## config.mk

```make
export PLATFORM = ihp-sg13g2
export DESIGN_NAME = axi_idma_cfg_slave
export DESIGN_NICKNAME = d
export VERILOG_FILES = /design/src/rtl/axi_idma_cfg_slave.sv
export SDC_FILE = /design/constraint.sdc
export NUM_CORES = 1
export LEC_CHECK = 0
export BUFFER_PORTS_ARGS = -buffer_cell sg13g2_buf_1
export CAP_MARGIN = 10
export CELL_PAD_IN_SITES_DETAIL_PLACEMENT = 1
export CELL_PAD_IN_SITES_GLOBAL_PLACEMENT = 1
export CORE_ASPECT_RATIO = 0.5
export CORE_MARGIN = 22
export CORE_UTILIZATION = 30
export DETAILED_ROUTE_END_ITERATION = 10
export HOLD_SLACK_MARGIN = 0.15
export PLACE_DENSITY = 0.6
export SLEW_MARGIN = 20
export SYNTH_ARGS = -nofsm -noshare
export SYNTH_HDL_FRONTEND = slang
export SYNTH_SLANG_ARGS = --single-unit
export TNS_END_PERCENT = 20
```

## constraint.sdc

```tcl
create_clock -name clk_i -period 4.1 [get_ports clk_i]
set_clock_uncertainty 0.1 [all_clocks]
set_input_delay 0 -clock clk_i [delete_from_list [all_inputs] [get_ports clk_i]]
set_output_delay 0 -clock clk_i [all_outputs]
set_load 0.01 [all_outputs]
```

## src/rtl/axi_idma_cfg_slave.sv

```systemverilog
// AXI4 register responder for the iDMA configuration window: holds the job
// descriptor, launches a job on NEXT_ID reads and counts backend completions.
package axi_idma_cfg_pkg;
    localparam int IdW   = 7;
    localparam int AddrW = 32;
    localparam int DataW = 64;
    localparam int UserW = 1;

    typedef struct packed {
        logic [IdW-1:0]   id;
        logic [AddrW-1:0] addr;
        logic [7:0]       len;
        logic [2:0]       size;
    } axi_ax_t;

    typedef struct packed {
        logic [DataW-1:0]   data;
        logic [DataW/8-1:0] strb;
        logic               last;
    } axi_w_t;

    typedef struct packed {
        logic [IdW-1:0]   id;
        logic [1:0]       resp;
        logic [UserW-1:0] user;
    } axi_b_t;

    typedef struct packed {
        logic [IdW-1:0]   id;
        logic [DataW-1:0] data;
        logic [1:0]       resp;
        logic             last;
        logic [UserW-1:0] user;
    } axi_r_t;

    typedef struct packed {
        axi_ax_t aw;
        logic    aw_valid;
        axi_w_t  w;
        logic    w_valid;
        logic    b_ready;
        axi_ax_t ar;
        logic    ar_valid;
        logic    r_ready;
    } axi_req_t;

    typedef struct packed {
        logic   aw_ready;
        logic   ar_ready;
        logic   w_ready;
        axi_b_t b;
        logic   b_valid;
        axi_r_t r;
        logic   r_valid;
    } axi_rsp_t;
endpackage

module axi_idma_cfg_slave #(
    parameter int unsigned AxiAddrWidth = 32,
    parameter int unsigned AxiDataWidth = 64,
    parameter int unsigned AxiIdWidth   = 7,
    parameter int unsigned AxiUserWidth = 1,
    parameter bit          IsTwoD       = 1'b0,
    parameter type axi_req_t = axi_idma_cfg_pkg::axi_req_t,
    parameter type axi_rsp_t = axi_idma_cfg_pkg::axi_rsp_t
) (
    input  logic        clk_i,
    input  logic        rst_ni,
    input  axi_req_t    axi_req_i,
    output axi_rsp_t    axi_rsp_o,
    output logic        job_valid_o,
    input  logic        job_ready_i,
    output logic [31:0] job_src_o,
    output logic [31:0] job_dst_o,
    output logic [31:0] job_len_o,
    output logic [31:0] job_conf_o,
    output logic [31:0] job_reps_o,
    output logic [31:0] job_id_o,
    input  logic        done_i
);
    localparam logic [7:0] OffConf = 8'h00, OffNextId = 8'h44, OffDoneId = 8'h48,
                           OffDst = 8'hD0, OffSrc = 8'hD8, OffLen = 8'hE0, OffReps = 8'hF8;

    typedef enum logic [2:0] {IDLE, WDATA, WRESP, LAUNCH, RDATA} state_e;
    state_e state_q, state_d;

    logic [AxiIdWidth-1:0] id_q;
    logic [7:0]  off_q, len_q;
    logic        err_q;
    logic [31:0] rdata_q;
    logic [31:0] conf_q, dst_q, src_q, length_q, reps_q;
    logic [31:0] next_id, done_id;

    function automatic logic mapped(input logic [7:0] off);
        case (off)
            OffConf, OffNextId, OffDoneId, OffDst, OffSrc, OffLen: return 1'b1;
            OffReps: return IsTwoD;
            default: return 1'b0;
        endcase
    endfunction

    function automatic logic [31:0] merge(input logic [31:0] old, input logic [31:0] wd,
                                          input logic [3:0] be);
        logic [31:0] res;
        for (int i = 0; i < 4; i++) res[8*i +: 8] = be[i] ? wd[8*i +: 8] : old[8*i +: 8];
        return res;
    endfunction

    // Both ID counters skip 0 on wrap so an ID of 0 never names a real job.
    function automatic logic [31:0] inc_id(input logic [31:0] v);
        return (v == 32'hFFFF_FFFF) ? 32'd1 : v + 32'd1;
    endfunction

    logic [7:0] aw_off, ar_off;
    logic       aw_err, ar_err, aw_hs, ar_hs, w_hs, job_hs, r_hs, launch_rd;
    logic [31:0] rd_val, w_lane;
    logic [3:0]  w_be;
    logic        unused_addr;

    assign aw_off    = axi_req_i.aw.addr[7:0];
    assign ar_off    = axi_req_i.ar.addr[7:0];
    assign aw_err    = !mapped(aw_off) || axi_req_i.aw.len != 8'd0 || axi_req_i.aw.size > 3'd2;
    assign ar_err    = !mapped(ar_off) || axi_req_i.ar.len != 8'd0 || axi_req_i.ar.size > 3'd2;
    assign aw_hs     = state_q == IDLE && axi_req_i.aw_valid;
    assign ar_hs     = state_q == IDLE && !axi_req_i.aw_valid && axi_req_i.ar_valid;
    assign w_hs      = state_q == WDATA && axi_req_i.w_valid;
    assign job_hs    = state_q == LAUNCH && job_ready_i;
    assign r_hs      = state_q == RDATA && axi_req_i.r_ready;
    assign launch_rd = !ar_err && ar_off == OffNextId && length_q != 32'd0;
    assign w_lane    = off_q[2] ? axi_req_i.w.data[AxiDataWidth-1:AxiDataWidth/2]
                                : axi_req_i.w.data[31:0];
    assign w_be      = off_q[2] ? axi_req_i.w.strb[7:4] : axi_req_i.w.strb[3:0];
    assign unused_addr = ^{axi_req_i.aw.addr[AxiAddrWidth-1:8], axi_req_i.ar.addr[AxiAddrWidth-1:8]};

    always_comb begin
        rd_val = 32'd0;
        case (ar_off)
            OffConf:   rd_val = conf_q;
            OffDoneId: rd_val = done_id;
            OffDst:    rd_val = dst_q;
            OffSrc:    rd_val = src_q;
            OffLen:    rd_val = length_q;
            OffReps:   rd_val = reps_q;
            default:   rd_val = 32'd0;
        endcase
    end

    always_comb begin
        state_d = state_q;
        case (state_q)
            IDLE:   if (axi_req_i.aw_valid) state_d = WDATA;
                    else if (axi_req_i.ar_valid) state_d = launch_rd ? LAUNCH : RDATA;
            WDATA:  if (w_hs && axi_req_i.w.last) state_d = WRESP;
            WRESP:  if (axi_req_i.b_ready) state_d = IDLE;
            LAUNCH: if (job_ready_i) state_d = RDATA;
            RDATA:  if (axi_req_i.r_ready && len_q == 8'd0) state_d = IDLE;
            default: state_d = IDLE;
        endcase
    end

    always_ff @(posedge clk_i) begin
        if (!rst_ni) begin
            state_q  <= IDLE;
            id_q     <= '0;
            off_q    <= 8'd0;
            len_q    <= 8'd0;
            err_q    <= 1'b0;
            rdata_q  <= 32'd0;
            conf_q   <= 32'd0;
            dst_q    <= 32'd0;
            src_q    <= 32'd0;
            length_q <= 32'd0;
            reps_q   <= 32'd0;
            next_id  <= 32'd1;
            done_id  <= 32'd0;
        end else begin
            state_q <= state_d;
            if (aw_hs) begin
                id_q  <= axi_req_i.aw.id;
                off_q <= aw_off;
                len_q <= axi_req_i.aw.len;
                err_q <= aw_err;
            end
            if (ar_hs) begin
                id_q    <= axi_req_i.ar.id;
                off_q   <= ar_off;
                len_q   <= axi_req_i.ar.len;
                err_q   <= ar_err;
                rdata_q <= (ar_err || ar_off == OffNextId) ? 32'd0 : rd_val;
            end
            // Writes land only once the whole burst has drained; error bursts never land.
            if (w_hs && axi_req_i.w.last && !err_q) begin
                case (off_q)
                    OffConf: conf_q   <= merge(conf_q, w_lane, w_be);
                    OffDst:  dst_q    <= merge(dst_q, w_lane, w_be);
                    OffSrc:  src_q    <= merge(src_q, w_lane, w_be);
                    OffLen:  length_q <= merge(length_q, w_lane, w_be);
                    OffReps: if (IsTwoD) reps_q <= merge(reps_q, w_lane, w_be);
                    default: ;
                endcase
            end
            if (job_hs) begin
                rdata_q <= next_id;
                next_id <= inc_id(next_id);
            end
            if (r_hs && len_q != 8'd0) len_q <= len_q - 8'd1;
            if (done_i) done_id <= inc_id(done_id);
        end
    end

    logic launching;
    assign launching   = rst_ni && state_q == LAUNCH;
    assign job_valid_o = launching;
    assign job_src_o   = launching ? src_q : 32'd0;
    assign job_dst_o   = launching ? dst_q : 32'd0;
    assign job_len_o   = launching ? length_q : 32'd0;
    assign job_conf_o  = launching ? conf_q : 32'd0;
    assign job_reps_o  = (launching && IsTwoD) ? reps_q : 32'd0;
    assign job_id_o    = launching ? next_id : 32'd0;

    always_comb begin
        axi_rsp_o          = '0;
        axi_rsp_o.aw_ready = rst_ni && state_q == IDLE;
        axi_rsp_o.ar_ready = rst_ni && state_q == IDLE && !axi_req_i.aw_valid;
        axi_rsp_o.w_ready  = rst_ni && state_q == WDATA;
        axi_rsp_o.b_valid  = rst_ni && state_q == WRESP;
        axi_rsp_o.b.id     = id_q;
        axi_rsp_o.b.resp   = err_q ? 2'b10 : 2'b00;
        axi_rsp_o.b.user   = {AxiUserWidth{1'b0}};
        axi_rsp_o.r_valid  = rst_ni && state_q == RDATA;
        axi_rsp_o.r.id     = id_q;
        axi_rsp_o.r.data   = {rdata_q, rdata_q};
        axi_rsp_o.r.resp   = err_q ? 2'b10 : 2'b00;
        axi_rsp_o.r.last   = len_q == 8'd0;
        axi_rsp_o.r.user   = {AxiUserWidth{1'b0}};
    end
endmodule
```

## Yosys cells after proc, flatten, opt, wreduce, memory -nomap -nowiden

Cells that the tools add are included.

| storage, ports and cells | value |
|---|---|
| bits in registers | 251 |
| input port bits | 182 |

| operators by class | value |
|---|---|
| add/sub/neg operators | 3 |
| $lt $le $gt $ge | 2 |
| multiplexer cells | 33 |
| equal/unequal tests | 24 |
| reductions and logical operators | 59 |

Operator list:

| operator | count |
|---|---|
| 2-to-1 mux 32 bit | 11 |
| case mux 32 bit (5 select lines) | 1 |
| equality test 8 bit (second input constant) | 9 |
| adder 32 x 1 -> 32 bit (second input constant) | 2 |
| equality test 32 bit (second input constant) | 2 |
| AND reduction 3 bit | 16 |
| 2-to-1 mux 8 bit | 5 |
| equality test 8 x 7 -> 1 bit (second input constant) | 4 |
| zero test 8 bit | 4 |
| nonzero test 32 bit | 1 |
| nonzero test 8 bit | 3 |
| 2-to-1 mux 3 bit | 7 |
| logical AND 1 bit | 18 |
| case mux 3 bit (5 select lines) | 1 |
| 2-to-1 mux 7 bit | 2 |
| OR reduction 6 bit | 2 |
| inequality test 2 bit (second input constant) | 4 |
| subtractor 8 x 1 -> 8 bit (second input constant) | 1 |
| equality test 3 x 2 -> 1 bit (second input constant) | 2 |
| > comparator 3 x 2 -> 1 bit (second input constant) | 2 |
| zero test 1 bit | 5 |
| logical OR 1 bit | 5 |
| AND reduction 5 bit | 1 |
| 2-to-1 mux 1 bit | 4 |
| other kinds (8) | 9 |

## Logic depth before layout (Yosys ltp)

Gate-level depths: netlist of the first run.

| logic depth | value |
|---|---|
| depth after elaboration | 13 |
| gate-level depth with buffers | 10 |
| mapped depth without buffers | 6 |

## Least setup slack after synthesis of the first run

Ideal clock, no wire load.

| timing path | value |
|---|---|
| path type | reg-to-reg |
| start point | register state_q[2] |
| end point | register next_id[17] |
| stages on the path, launching flop included | 9 |
| clock period less this slack | 1.378 ns |
| data arrival time | 1.160 ns |
| required time | 3.882 ns |
| buffers on the path | 2 |
| slack | 2.722 ns |
| cell sequence | dfrbpq_1 > buf_16 > nand2b_2 > nor4_2 > and2_1 > buf_8 > and3_2 > nand2_2 > mux2_1 |

| on the way | value |
|---|---|
| cells in the longest elaborated chain, start to end | 2 |

Ends and longest elaborated chain:

| element | RTL line | RTL |
|---|---|---|
| start: declaration | 85 | `state_e state_q, state_d;` |
| start signal: assignment | 177 | `state_q <= state_d;` |
| equality test 3 x 2 -> 1 bit | 127 | `assign job_hs = state_q == LAUNCH && job_ready_i;` |
| logical AND 1 bit | 127 |  |
| end signal: assignment | 204 | `next_id <= inc_id(next_id);` |
| end: declaration | 92 | `logic [31:0] next_id, done_id;` |

No other way between the ends.
A chain may end at the register's enable or synchronous reset.

## Worst setup path after layout of the first run

| timing path | value |
|---|---|
| start point | register state_q[2] |
| end point | register err_q |

| on the way | value |
|---|---|
| cells in the longest elaborated chain, start to end | 4 |
| elaborated cells on any way between the ends | 6 |
| those cells by class | mux (1); reduce/logical (5) |

Ends and longest elaborated chain:

| element | RTL line | RTL |
|---|---|---|
| zero test 3 bit * | 124, 125 |  |
| logical AND 1 bit (2 in a row) | 125 | `assign ar_hs = state_q == IDLE && !axi_req_i.aw_valid && axi_req_i.ar_valid;` |
| 2-to-1 mux 1 bit or nonzero test 2 bit (tied branches) | - |  |
| end signal: assignment | 182 | `err_q <= aw_err;` |
| end signal: assignment | 188 | `err_q <= ar_err;` |
| end: declaration | 89 | `logic err_q;` |

Mark *: on every way between the ends. The rest lies on a longest branch, timed or not.

==> flow_metrics.py, run 1 <==
metrics = {
    "clocking": {
        "h-tree-depth": 3,
        "cts_max_path_buffers": 3,
        "cts_tree": "done",
        "clock_latency_ns": 0.27,
        "clock-root-buffer": "buf_16",
        "cts.sinks": 251,
        "post_cts_resized": 0,
        "clkTransAtPathRegs_ns": 0.03,
        "cts_buffers": 41,
        "postCtsSetupRepairBufs": 0,
    },
    "critical_path": {
        "path_buf_inv": 6,
        "critPathMostFrequentCell": "dlygate4sd3_1",
        "critPathMaxStageDelay_ns": 0.39,
        "startpoint_type": "register",
        "path_class": "reg2reg",
        "endpoint_kind": "register",
        "path_delay_family": "buffers and inverters",
        "path_cells": "buf_1 -> nor4_2 -> nand2_1 -> buf_1 -> nand4_1 -> dlygate4sd3_1 -> a21oi_1 -> dlygate4sd3_1 -> a21o_1 -> dlygate4sd3_1 -> o21ai_1 -> dlygate4sd3_1",
        "required_ns": 4.15,
        "cp.arrival_ns": 3.20,
        "crit_fanout": 8,
        "cp_slowest_cell": "dlygate4sd3_1",
    },
    "power_and_ir_drop": {
        "ir_drop_v": 0.00277,
        "p_leak_nw": 3370,
        "p_switching_mw": 1.21,
        "swShare_pct": 18.9,
        "intPower_mw": 5.21,
        "seqPwrFrac_pct": 53.4,
        "comb_power_share_pct": 10.9,
        "power_density_mw_per_mm2": 181,
        "pwr-share-clk_pct": 35.7,
    },
    "global_route": {
        "antenna_found_initial": 0,
        "grt_pass1_vias": 15200,
        "grt_max_degree": 9,
        "grt_pass1_wl_mm": 122,
        "track_usage_pct": 8.79,
        "grt_overflow": 0,
    },
    "placement": {
        "hpwl_mm": 68.6,
        "gp_congestion": 0.528,
        "port_buffers": 380,
        "dp_slack_ns": 1.77,
    },
    "final_layout": {
        "num_antenna_cells": 0,
        "nNetsFinal": 2751,
        "multiInputGateArea_mm2": 0.0128,
        "fillers": 6556,
        "drive_above_1_share_pct": 3.97,
        "area_delta_synth_final_pct": 29.2,
        "seq_area_mm2": 0.0123,
    },
    "sta": {
        "hold_viol_final": 0,
        "worst_pin_slew_ns": 0.721,
        "slew_viol_final": 0,
        "layout_setup_ws_ns": 0.948,
        "drv_fanout": 0,
        "fmax_mhz": 317,
        "setup_viol": 0,
        "tns_ns": 0,
        "rsz0062_at_grt": "false",
        "finalCritPeriodShare_pct": 76.9,
        "relSlewSlack_pct": 71.2,
        "layout_min_cycle_time_ns": 3.15,
    },
    "floorplan": {
        "start_util_pct": 30.4,
        "core_mm2": 0.0905,
        "die_y_um": 258,
        "tap_cells": 0,
        "design.die.area_mm2": 0.122,
        "std_cell_rows": 56,
        "fp.dieW_um": 472,
        "ioPinCount": 465,
    },
    "synthesis": {
        "synth-seq-cells": 251,
        "ys_seq_area_share_pct": 44.8,
        "ys_top_cells_by_area": "dfrbpq_1 (45%), and2_1 (5.6%), nand2b_1 (5.4%)",
        "synth_area_per_cell_um2": 15.4,
        "synthCells": 1779,
        "syn_area_mm2": 0.0275,
        "yosysWarnings": 1,
        "synth_top_area_share_pct": 44.8,
        "ys_types": 42,
        "synth_top_flop_cell": "dfrbpq_1",
        "yosysTopAreaCell": "dfrbpq_1",
    },
    "drt": {
        "via_per_inst": 5.39,
        "post_drt_wl_per_cell_um": 32.9,
        "drtAntennaViolNets": 0,
        "vias": 13900,
        "drc_errors": 0,
        "dr.pass1.iters": 4,
        "wl_mm": 84.4,
        "drt_iter0_drc": 579,
    },
    "status": {
        "status": "complete, no violations",
    },
    "job": {
        "cap_violations": 0,
    },
    "hold_path": {
        "worstHoldPathType": "in2reg",
    },
}
[cell usage in the layout, fill, tap and decap left out, types with 7 or more instances in the layout]
cell type,instances
xor2_1,24
buf_1,531
nor2_1,125
and2_1,171
nor3_1,33
inv_1,20
nand2_1,186
a21oi_2,7
tielo,36
o21ai_1,56
nor4_1,18
nor4_2,19
dfrbpq_1,251
a221oi_1,7
nand2b_1,164
dlygate4sd3_1,146
tiehi,251
nand3_1,34
nand4_1,18
and3_1,37
nand2_2,12
buf_16,42
a21oi_1,139
a22oi_1,97
xnor2_1,37
mux2_1,56
nor3_2,7
nor2b_1,10
[per-stage QoR]
step                      total power, mW  instance area (um2)  cells  util [%]  hold slack (ns)
after global routing                 6.61                35500   2568      39.2            0.194
after CTS                            6.45                35500   2568      39.2            0.156
after detailed placement             4.00                31200   2380      34.5            0.165
after global placement               3.99                31200   2380      34.5            0.151
after floorplan                      3.84                29500   2064         -           0.0143
final                                6.42                35500   2568      39.2            0.212
[cell usage after synthesis, drive strengths merged (22+ instances only)]
master,instances
and2,171
buf,218
a21oi,146
inv,22
and3,38
nand2b,165
xnor2,37
o21ai,56
nand3,34
nand2,198
a22oi,97
xor2,24
nor2,131
dfrbpq,251
nor3,40
nor4,37
mux2,56
[layout make-up]
cell class | instances | share of cell area [%]
Clock buffer | 42 | 5.37
Inverter | 22 | 0.378
Tie cell | 287 | 5.87
Timing Repair Buffer | 680 | 17.7
Multi-Input combinational cell | 1286 | 36.1
Sequential cell | 251 | 34.6
[kinds of logic (layout without fill, tap and decap cells)]
group | Yosys count | in the layout | share of synthesized area (%)
buffers and inverters | 240 | 744 | 8.58
DFF | 251 | 251 | 44.8
and+or+nand+nor | 861 | 861 | 28.6
AOI/OAI and AO/OA | 308 | 308 | 11.1
muxes | 56 | 56 | 3.70
other | 2 | 287 | 0.0528
xor gates and xnor gates | 61 | 61 | 3.22
[worst register-to-register path: stages, from the launching register on]
cell	delay [ns]
dfrbpq_1	0.17
buf_1	0.15
nor4_2	0.23
nand2_1	0.31
buf_1	0.25
nand4_1	0.07
dlygate4sd3_1	0.38
a21oi_1	0.04
dlygate4sd3_1	0.39
a21o_1	0.11
dlygate4sd3_1	0.38
o21ai_1	0.08
dlygate4sd3_1	0.39
[worst paths after layout]
check	depth (start not counted)	slack, ns	end	start
worst max-delay path	12	0.95	err_q$_SDFFE_PN0P_	state_q[2]$_SDFFE_PN0P_
worst max register to register	12	0.95	err_q$_SDFFE_PN0P_	state_q[2]$_SDFFE_PN0P_
worst min register to register	2	0.21	conf_q[22]$_SDFFE_PN0P_	conf_q[22]$_SDFFE_PN0P_
worst min-delay path	5	0.21	conf_q[27]$_SDFFE_PN0P_	axi_req_i[62]
[power groups by stage]
stage / Combinational [mW] / Clock (mW) / Sequential (mW)
6_report: 0.699 / 2.29 / 3.43
5_1_grt: 0.769 / 2.41 / 3.44
4_1_cts: 0.696 / 2.32 / 3.43
3_5_place_dp: 0.539 / 0 / 3.46
3_3_place_gp: 0.535 / 0 / 3.46
2_1_floorplan: 0.393 / 0 / 3.45
[metal layers]
metal | routed length [um] | vias up | track usage (%)
Metal2 | 46900 | 6299 | 22.0
Metal3 | 36500 | 123 | 14.0
Metal5 | 0 | - | 0
Metal4 | 1080 | 0 | 0.0628
Metal1 | - | 7431 | -
[sequential cells by signal (all words and copies together) (netlist names), 3 cells and up]
signal,count
conf_q,32
done_id,32
dst_q,32
id_q,7
len_q,8
length_q,32
next_id,32
off_q,8
rdata_q,32
src_q,32
state_q,3
[what timing repair did]
item / 4_1_cts / 5_1_grt
endpoints found under the setup margin: 0 / 0
hold endpoints to repair: 181 / 0
hold buffers: 146 / 0
Note: power is estimated with default switching activity, not from simulation.
==> run 2, diff against run 1 <==
==> constraint.sdc (replaced) <==
create_clock -name clk_i -period 3.2 [get_ports clk_i]
set_clock_uncertainty 0.1 [all_clocks]
set_input_delay 0 -clock clk_i [delete_from_list [all_inputs] [get_ports clk_i]]
set_output_delay 0 -clock clk_i [all_outputs]
set_load 0.01 [all_outputs]
==> run 2 against run 1 <==
Non-clock buffer count is 7 higher. Critical path type unchanged. Fmax is 11% higher. Clock power is 28% higher. Largest power group unchanged. Final cell count is 0.27% higher. Flip-flop and latch count stayed put. Sequential share of layout area is 0.069 points lower. Register-to-register slack worse by 0.58 ns. Worst setup slack worse by 0.58 ns.
==> flow_metrics.py, run 2 (synthesized netlist as in run 1, its figures left out) <==
metrics = {
    "critical_path": {
        "crit_fanout": 8,
        "startpoint_type": "register",
        "cp.arrival_ns": 2.88,
        "rr_worst_depth": 11,
        "path_class": "reg2reg",
        "required_ns": 3.25,
        "critPathMostFrequentCell": "dlygate4sd3_1",
        "critPathMaxStageDelay_ns": 0.40,
        "endpoint_kind": "register",
        "path_cells": "buf_1 -> nor4_2 -> nand2_1 -> buf_1 -> nand2_1 -> a21oi_1 -> dlygate4sd3_1 -> a221oi_1 -> dlygate4sd3_1 -> nor2_1 -> dlygate4sd3_1",
        "cp_slowest_cell": "dlygate4sd3_1",
    },
    "final_layout": {
        "num_antenna_cells": 0,
        "instances_no_fill": 2575,
        "area_delta_synth_final_pct": 29.4,
        "final_common_cell": "buf_1",
        "final_cell_mix": "buf_1 (537), dfrbpq_1 (251), tiehi (251)",
        "nNetsFinal": 2758,
        "drive_above_1_share_pct": 3.96,
        "fillers": 6536,
    },
    "clocking": {
        "ctsHoldBuffers": 147,
        "post_cts_resized": 0,
        "h-tree-depth": 3,
        "clock-root-buffer": "buf_16",
        "cts.sinks": 251,
        "clock_latency_ns": 0.27,
        "cts_max_path_buffers": 3,
        "cts_buffers": 41,
        "postCtsSetupRepairBufs": 0,
        "clkTransAtPathRegs_ns": 0.03,
        "cts_tree": "done",
    },
    "drt": {
        "dr.max_layer_used": "Metal4",
        "wl_mm": 85.5,
        "wl_metal4_um": 824,
        "via_per_inst": 5.41,
        "drt_iter0_drc": 557,
        "drtAntennaViolNets": 0,
        "post_drt_wl_per_cell_um": 33.2,
        "drc_errors": 0,
        "dr.pass1.iters": 4,
        "vias": 13900,
        "metal2Wirelength_mm": 47.4,
        "route.metal3.wl_mm": 37.2,
    },
    "floorplan": {
        "fp.dieW_um": 472,
        "design.die.area_mm2": 0.122,
        "start_util_pct": 30.4,
        "ioPinCount": 465,
        "die_y_um": 258,
        "std_cell_rows": 56,
        "core_mm2": 0.0905,
        "tap_cells": 0,
    },
    "power_and_ir_drop": {
        "finalPower_mw": 8.23,
        "ir_drop_v": 0.00992,
        "power_density_mw_per_mm2": 231,
        "p_leak_nw": 3380,
    },
    "sta": {
        "whs_ns": 0.212,
        "setup_viol": 0,
        "layout_min_cycle_time_ns": 2.83,
        "drv_fanout": 0,
        "hold_viol_final": 0,
        "relSlewSlack_pct": 70.7,
        "finalCritPeriodShare_pct": 88.4,
        "tns_ns": 0,
        "rsz0062_at_grt": "false",
        "fmax_mhz": 353,
        "layout_setup_ws_ns": 0.370,
        "slew_viol_final": 0,
        "worst_pin_slew_ns": 0.735,
    },
    "global_route": {
        "antenna_found_initial": 0,
        "track_usage_pct": 8.94,
        "grt_pass1_wl_mm": 123,
        "grt_max_degree": 9,
        "grt_overflow": 0,
        "grt_pass1_vias": 15000,
    },
    "placement": {
        "port_buffers": 380,
        "hpwl_mm": 69.3,
        "gp_congestion": 0.525,
        "dp_cells": 2386,
        "dp_slack_ns": 0.976,
    },
    "hold_path": {
        "worstHoldPathType": "in2reg",
        "min_path_cells": 5,
    },
    "status": {
        "status": "complete, no violations",
    },
    "job": {
        "cap_violations": 0,
    },
}
run 2: final cells by class:
class | instances | area (um2) | area share [%]
Inverter | 22 | 134 | 0.378
Tie cell | 287 | 2080 | 5.86
Sequential cell | 251 | 12300 | 34.6
Timing Repair Buffer | 687 | 6340 | 17.8
Multi-Input combinational cell | 1286 | 12800 | 36.0
Clock buffer | 42 | 1910 | 5.36
run 2: final timing paths:
check,from,to,slack (ns)
setup / recovery,state_q[2]$_SDFFE_PN0P_,len_q[2]$_SDFFE_PN0P_,0.37
hold / removal,axi_req_i[13],rdata_q[17]$_SDFFE_PN0P_,0.21
setup reg to reg,state_q[2]$_SDFFE_PN0P_,len_q[2]$_SDFFE_PN0P_,0.37
hold reg to reg,conf_q[3]$_SDFFE_PN0P_,conf_q[3]$_SDFFE_PN0P_,0.22
run 2: power breakdown:
group          internal [mW]  switching (mW)  total, mW
clock network           1.91            1.02       2.93
registers               4.35          0.0504       4.40
logic                  0.411           0.483      0.894
run 2: per-stage QoR:
step | instance area (um2) | utilization, %
6_report | 35600 | 39.3
4_1_cts | 35600 | 39.3
3_5_place_dp | 31300 | 34.5
2_1_floorplan | 29500 | -
3_3_place_gp | 31300 | 34.5
5_1_grt | 35600 | 39.3
run 2: routing by layer:
layer / GRT usage, % / up-vias
Metal5: 0 / -
Metal1: - / 7432
Metal4: 0.0419 / 0
Metal2: 22.2 / 6374
Metal3: 14.4 / 118
run 2: worst max-delay path, delay by kind of cell (launching register included):
family,cells,cell delay [ns]
AO/OA/AOI/OAI,2,0.16
buffers and inverters,5,1.58
AND/OR/NAND/NOR,4,0.70
flip-flops,1,0.17
==> run 3, diff against run 2 <==
--- a/config.mk
+++ b/config.mk
@@ -5,7 +5,7 @@
 export SDC_FILE = /design/constraint.sdc
 export NUM_CORES = 1
 export LEC_CHECK = 0
-export BUFFER_PORTS_ARGS = -buffer_cell sg13g2_buf_1
+export BUFFER_PORTS_ARGS = -buffer_cell sg13g2_buf_4
 export CAP_MARGIN = 10
 export CELL_PAD_IN_SITES_DETAIL_PLACEMENT = 1
 export CELL_PAD_IN_SITES_GLOBAL_PLACEMENT = 1
@@ -14,7 +14,8 @@
 export CORE_UTILIZATION = 30
 export DETAILED_ROUTE_END_ITERATION = 10
 export HOLD_SLACK_MARGIN = 0.15
-export PLACE_DENSITY = 0.6
+export PLACE_DENSITY = 0.62
+export RECOVER_POWER = 100
 export SLEW_MARGIN = 20
 export SYNTH_ARGS = -nofsm -noshare
 export SYNTH_HDL_FRONTEND = slang
==> constraint.sdc (replaced) <==
create_clock -name clk_i -period 2.3 [get_ports clk_i]
set_clock_uncertainty 0.1 [all_clocks]
set_input_delay 0 -clock clk_i [delete_from_list [all_inputs] [get_ports clk_i]]
set_output_delay 0 -clock clk_i [all_outputs]
set_load 0.01 [all_outputs]
==> run 3 against run 2 <==
Die area stayed put. Critical path depth down 4. Sequential share of layout area down 1.5 points. Critical path type unchanged. Highest routed layer is now Metal5.
==> flow_metrics.py, run 3 (synthesized netlist as in run 1, its figures left out) <==
metrics = {
    "global_route": {
        "track_usage_pct": 9.08,
        "grt_max_degree": 9,
        "antenna_found_initial": 0,
        "grt_pass1_vias": 15300,
        "grt_pass1_wl_mm": 125,
        "grt_overflow": 0,
    },
    "critical_path": {
        "path_cells": "buf_2 -> buf_1 -> mux2_1 -> dlygate4sd3_1 -> nand2_1 -> dlygate4sd3_1 -> a21oi_1",
        "cp_slowest_cell": "dlygate4sd3_1",
        "critPathMostFrequentCell": "dlygate4sd3_1",
        "timing.rr.start": "off_q[2]$_SDFFE_PN0P_",
        "reg2reg_slack_ns": 0.13,
        "critPathMaxStageDelay_ns": 0.45,
        "path_class": "reg2reg",
        "endpoint_kind": "register",
        "cp.arrival_ns": 2.21,
        "crit_fanout": 8,
        "cp-endpoint": "conf_q[28]$_SDFFE_PN0P_",
        "rr_worst_depth": 7,
        "startpoint_type": "register",
        "r2r_end": "conf_q[28]$_SDFFE_PN0P_",
        "required_ns": 2.34,
        "worstSetupStartpoint": "off_q[2]$_SDFFE_PN0P_",
    },
    "floorplan": {
        "die_y_um": 258,
        "std_cell_rows": 56,
        "core_mm2": 0.0905,
        "fp.dieW_um": 472,
        "start_util_pct": 30.4,
        "tap_cells": 0,
        "ioPinCount": 465,
        "design.die.area_mm2": 0.122,
    },
    "placement": {
        "port_buffers": 380,
        "hpwl_mm": 71.3,
        "gp_congestion": 0.522,
    },
    "sta": {
        "worst_pin_slew_ns": 0.580,
        "setup_viol": 0,
        "rsz0062_at_grt": "false",
        "relSlewSlack_pct": 76.9,
        "drv_fanout": 0,
        "tns_ns": 0,
        "slew_viol_final": 0,
        "finalCritPeriodShare_pct": 94.3,
        "whs_ns": 0.194,
        "hold_viol_final": 0,
        "fmax_mhz": 461,
        "layout_min_cycle_time_ns": 2.17,
    },
    "power_and_ir_drop": {
        "p_leak_nw": 3320,
        "power_density_mw_per_mm2": 310,
        "finalPower_mw": 11.5,
        "ir_drop_v": 0.00677,
    },
    "clocking": {
        "clkTransAtPathRegs_ns": 0.03,
        "clock-root-buffer": "buf_16",
        "cts_tree": "done",
        "postCtsSetupRepairBufs": 0,
        "clock_latency_ns": 0.27,
        "h-tree-depth": 3,
        "cts_buffers": 41,
        "cts.sinks": 251,
        "cts_max_path_buffers": 3,
    },
    "final_layout": {
        "drive_above_1_share_pct": 9.42,
        "final_common_cell": "buf_1",
        "final_cell_mix": "buf_1 (313), dfrbpq_1 (251), tiehi (251)",
        "num_antenna_cells": 0,
        "fillers": 6464,
        "area_delta_synth_final_pct": 35.1,
        "nNetsFinal": 2763,
    },
    "drt": {
        "drc_errors": 0,
        "drt_iter0_drc": 592,
        "via_per_inst": 5.41,
        "dr.pass1.iters": 4,
        "vias": 13900,
        "drtAntennaViolNets": 0,
        "wl_mm": 87.3,
        "post_drt_wl_per_cell_um": 33.8,
    },
    "job": {
        "cap_violations": 0,
    },
    "hold_path": {
        "worstHoldPathType": "in2reg",
        "min_path_cells": 5,
    },
    "status": {
        "status": "complete, no violations",
    },
}
==> run 3: cell count changes in the layout (fill, tap and decap cells not counted), sizes merged <==
cell         previous run  this run
dlygate4sd2             0        73
dlygate4sd1             0         4
dlygate4sd3           147       138
buf                   582       519
==> run 3: critical path, delay by kind of cell, from the launching register on <==
| family | cells | cell delay [ns] |
|---|---|---|
| buffers and inverters | 4 | 1.27 |
| DFF | 1 | 0.33 |
| muxes | 1 | 0.21 |
| AOI/OAI and AO/OA | 1 | 0.07 |
| and+or+nand+nor | 1 | 0.05 |
==> run 3: layer usage <==
layer / global-route usage, % / wire (um) / up-vias
Metal5: 0 / 31 / -
Metal4: 0 / 821 / 2
Metal3: 14.5 / 37900 / 111
Metal2: 22.6 / 48600 / 6373
Metal1: - / - / 7459
==> run 3: where the power goes <==
part           switching, mW  internal (mW)
clock network           1.41           2.66
registers             0.0672           6.05
logic                  0.672          0.638
total                   2.15           9.35
==> run 3: how the worst min path moves through the flow <==
stage	startpoint	endpoint	slack, ns
after floorplan	axi_req_i[127]	axi_rsp_o[88]	0.01
after global placement	rst_ni	rdata_q[17]$_SDFFE_PN0P_	0.12
after detailed placement	rst_ni	rdata_q[18]$_SDFFE_PN0P_	0.12
after CTS	axi_req_i[55]	length_q[2]$_SDFFE_PN0P_	0.17
after global routing	axi_req_i[60]	dst_q[9]$_SDFFE_PN0P_	0.17
final	axi_req_i[60]	dst_q[9]$_SDFFE_PN0P_	0.19
==> run 3: cell type report <==
class	count	area [um2]	area share [%]
multi-input combinational	1286	12700	34.1
sequential	251	12300	33.1
timing repair buffer	692	8040	21.7
tie	287	2080	5.61
clock buffer	42	1910	5.13
inverter	22	134	0.362
==> run 3: per-stage QoR <==
stage,setup WS [ns],std cells,area [um2],util [%]
2_1_floorplan,0.922,2064,29500,-
3_3_place_gp,0.398,2400,34200,37.8
3_5_place_dp,0.391,2400,34200,37.8
4_1_cts,0.106,2580,38400,42.4
5_1_grt,0.0122,2580,37100,41.0
6_report,0.131,2580,37100,41.0
==> run 3: repair_timing <==
action / in CTS / in global routing
hold buffers: 138 / 0
endpoints found under the hold margin: 194 / 0
resized for setup: 0 / 1
setup endpoints to repair: 0 / 2
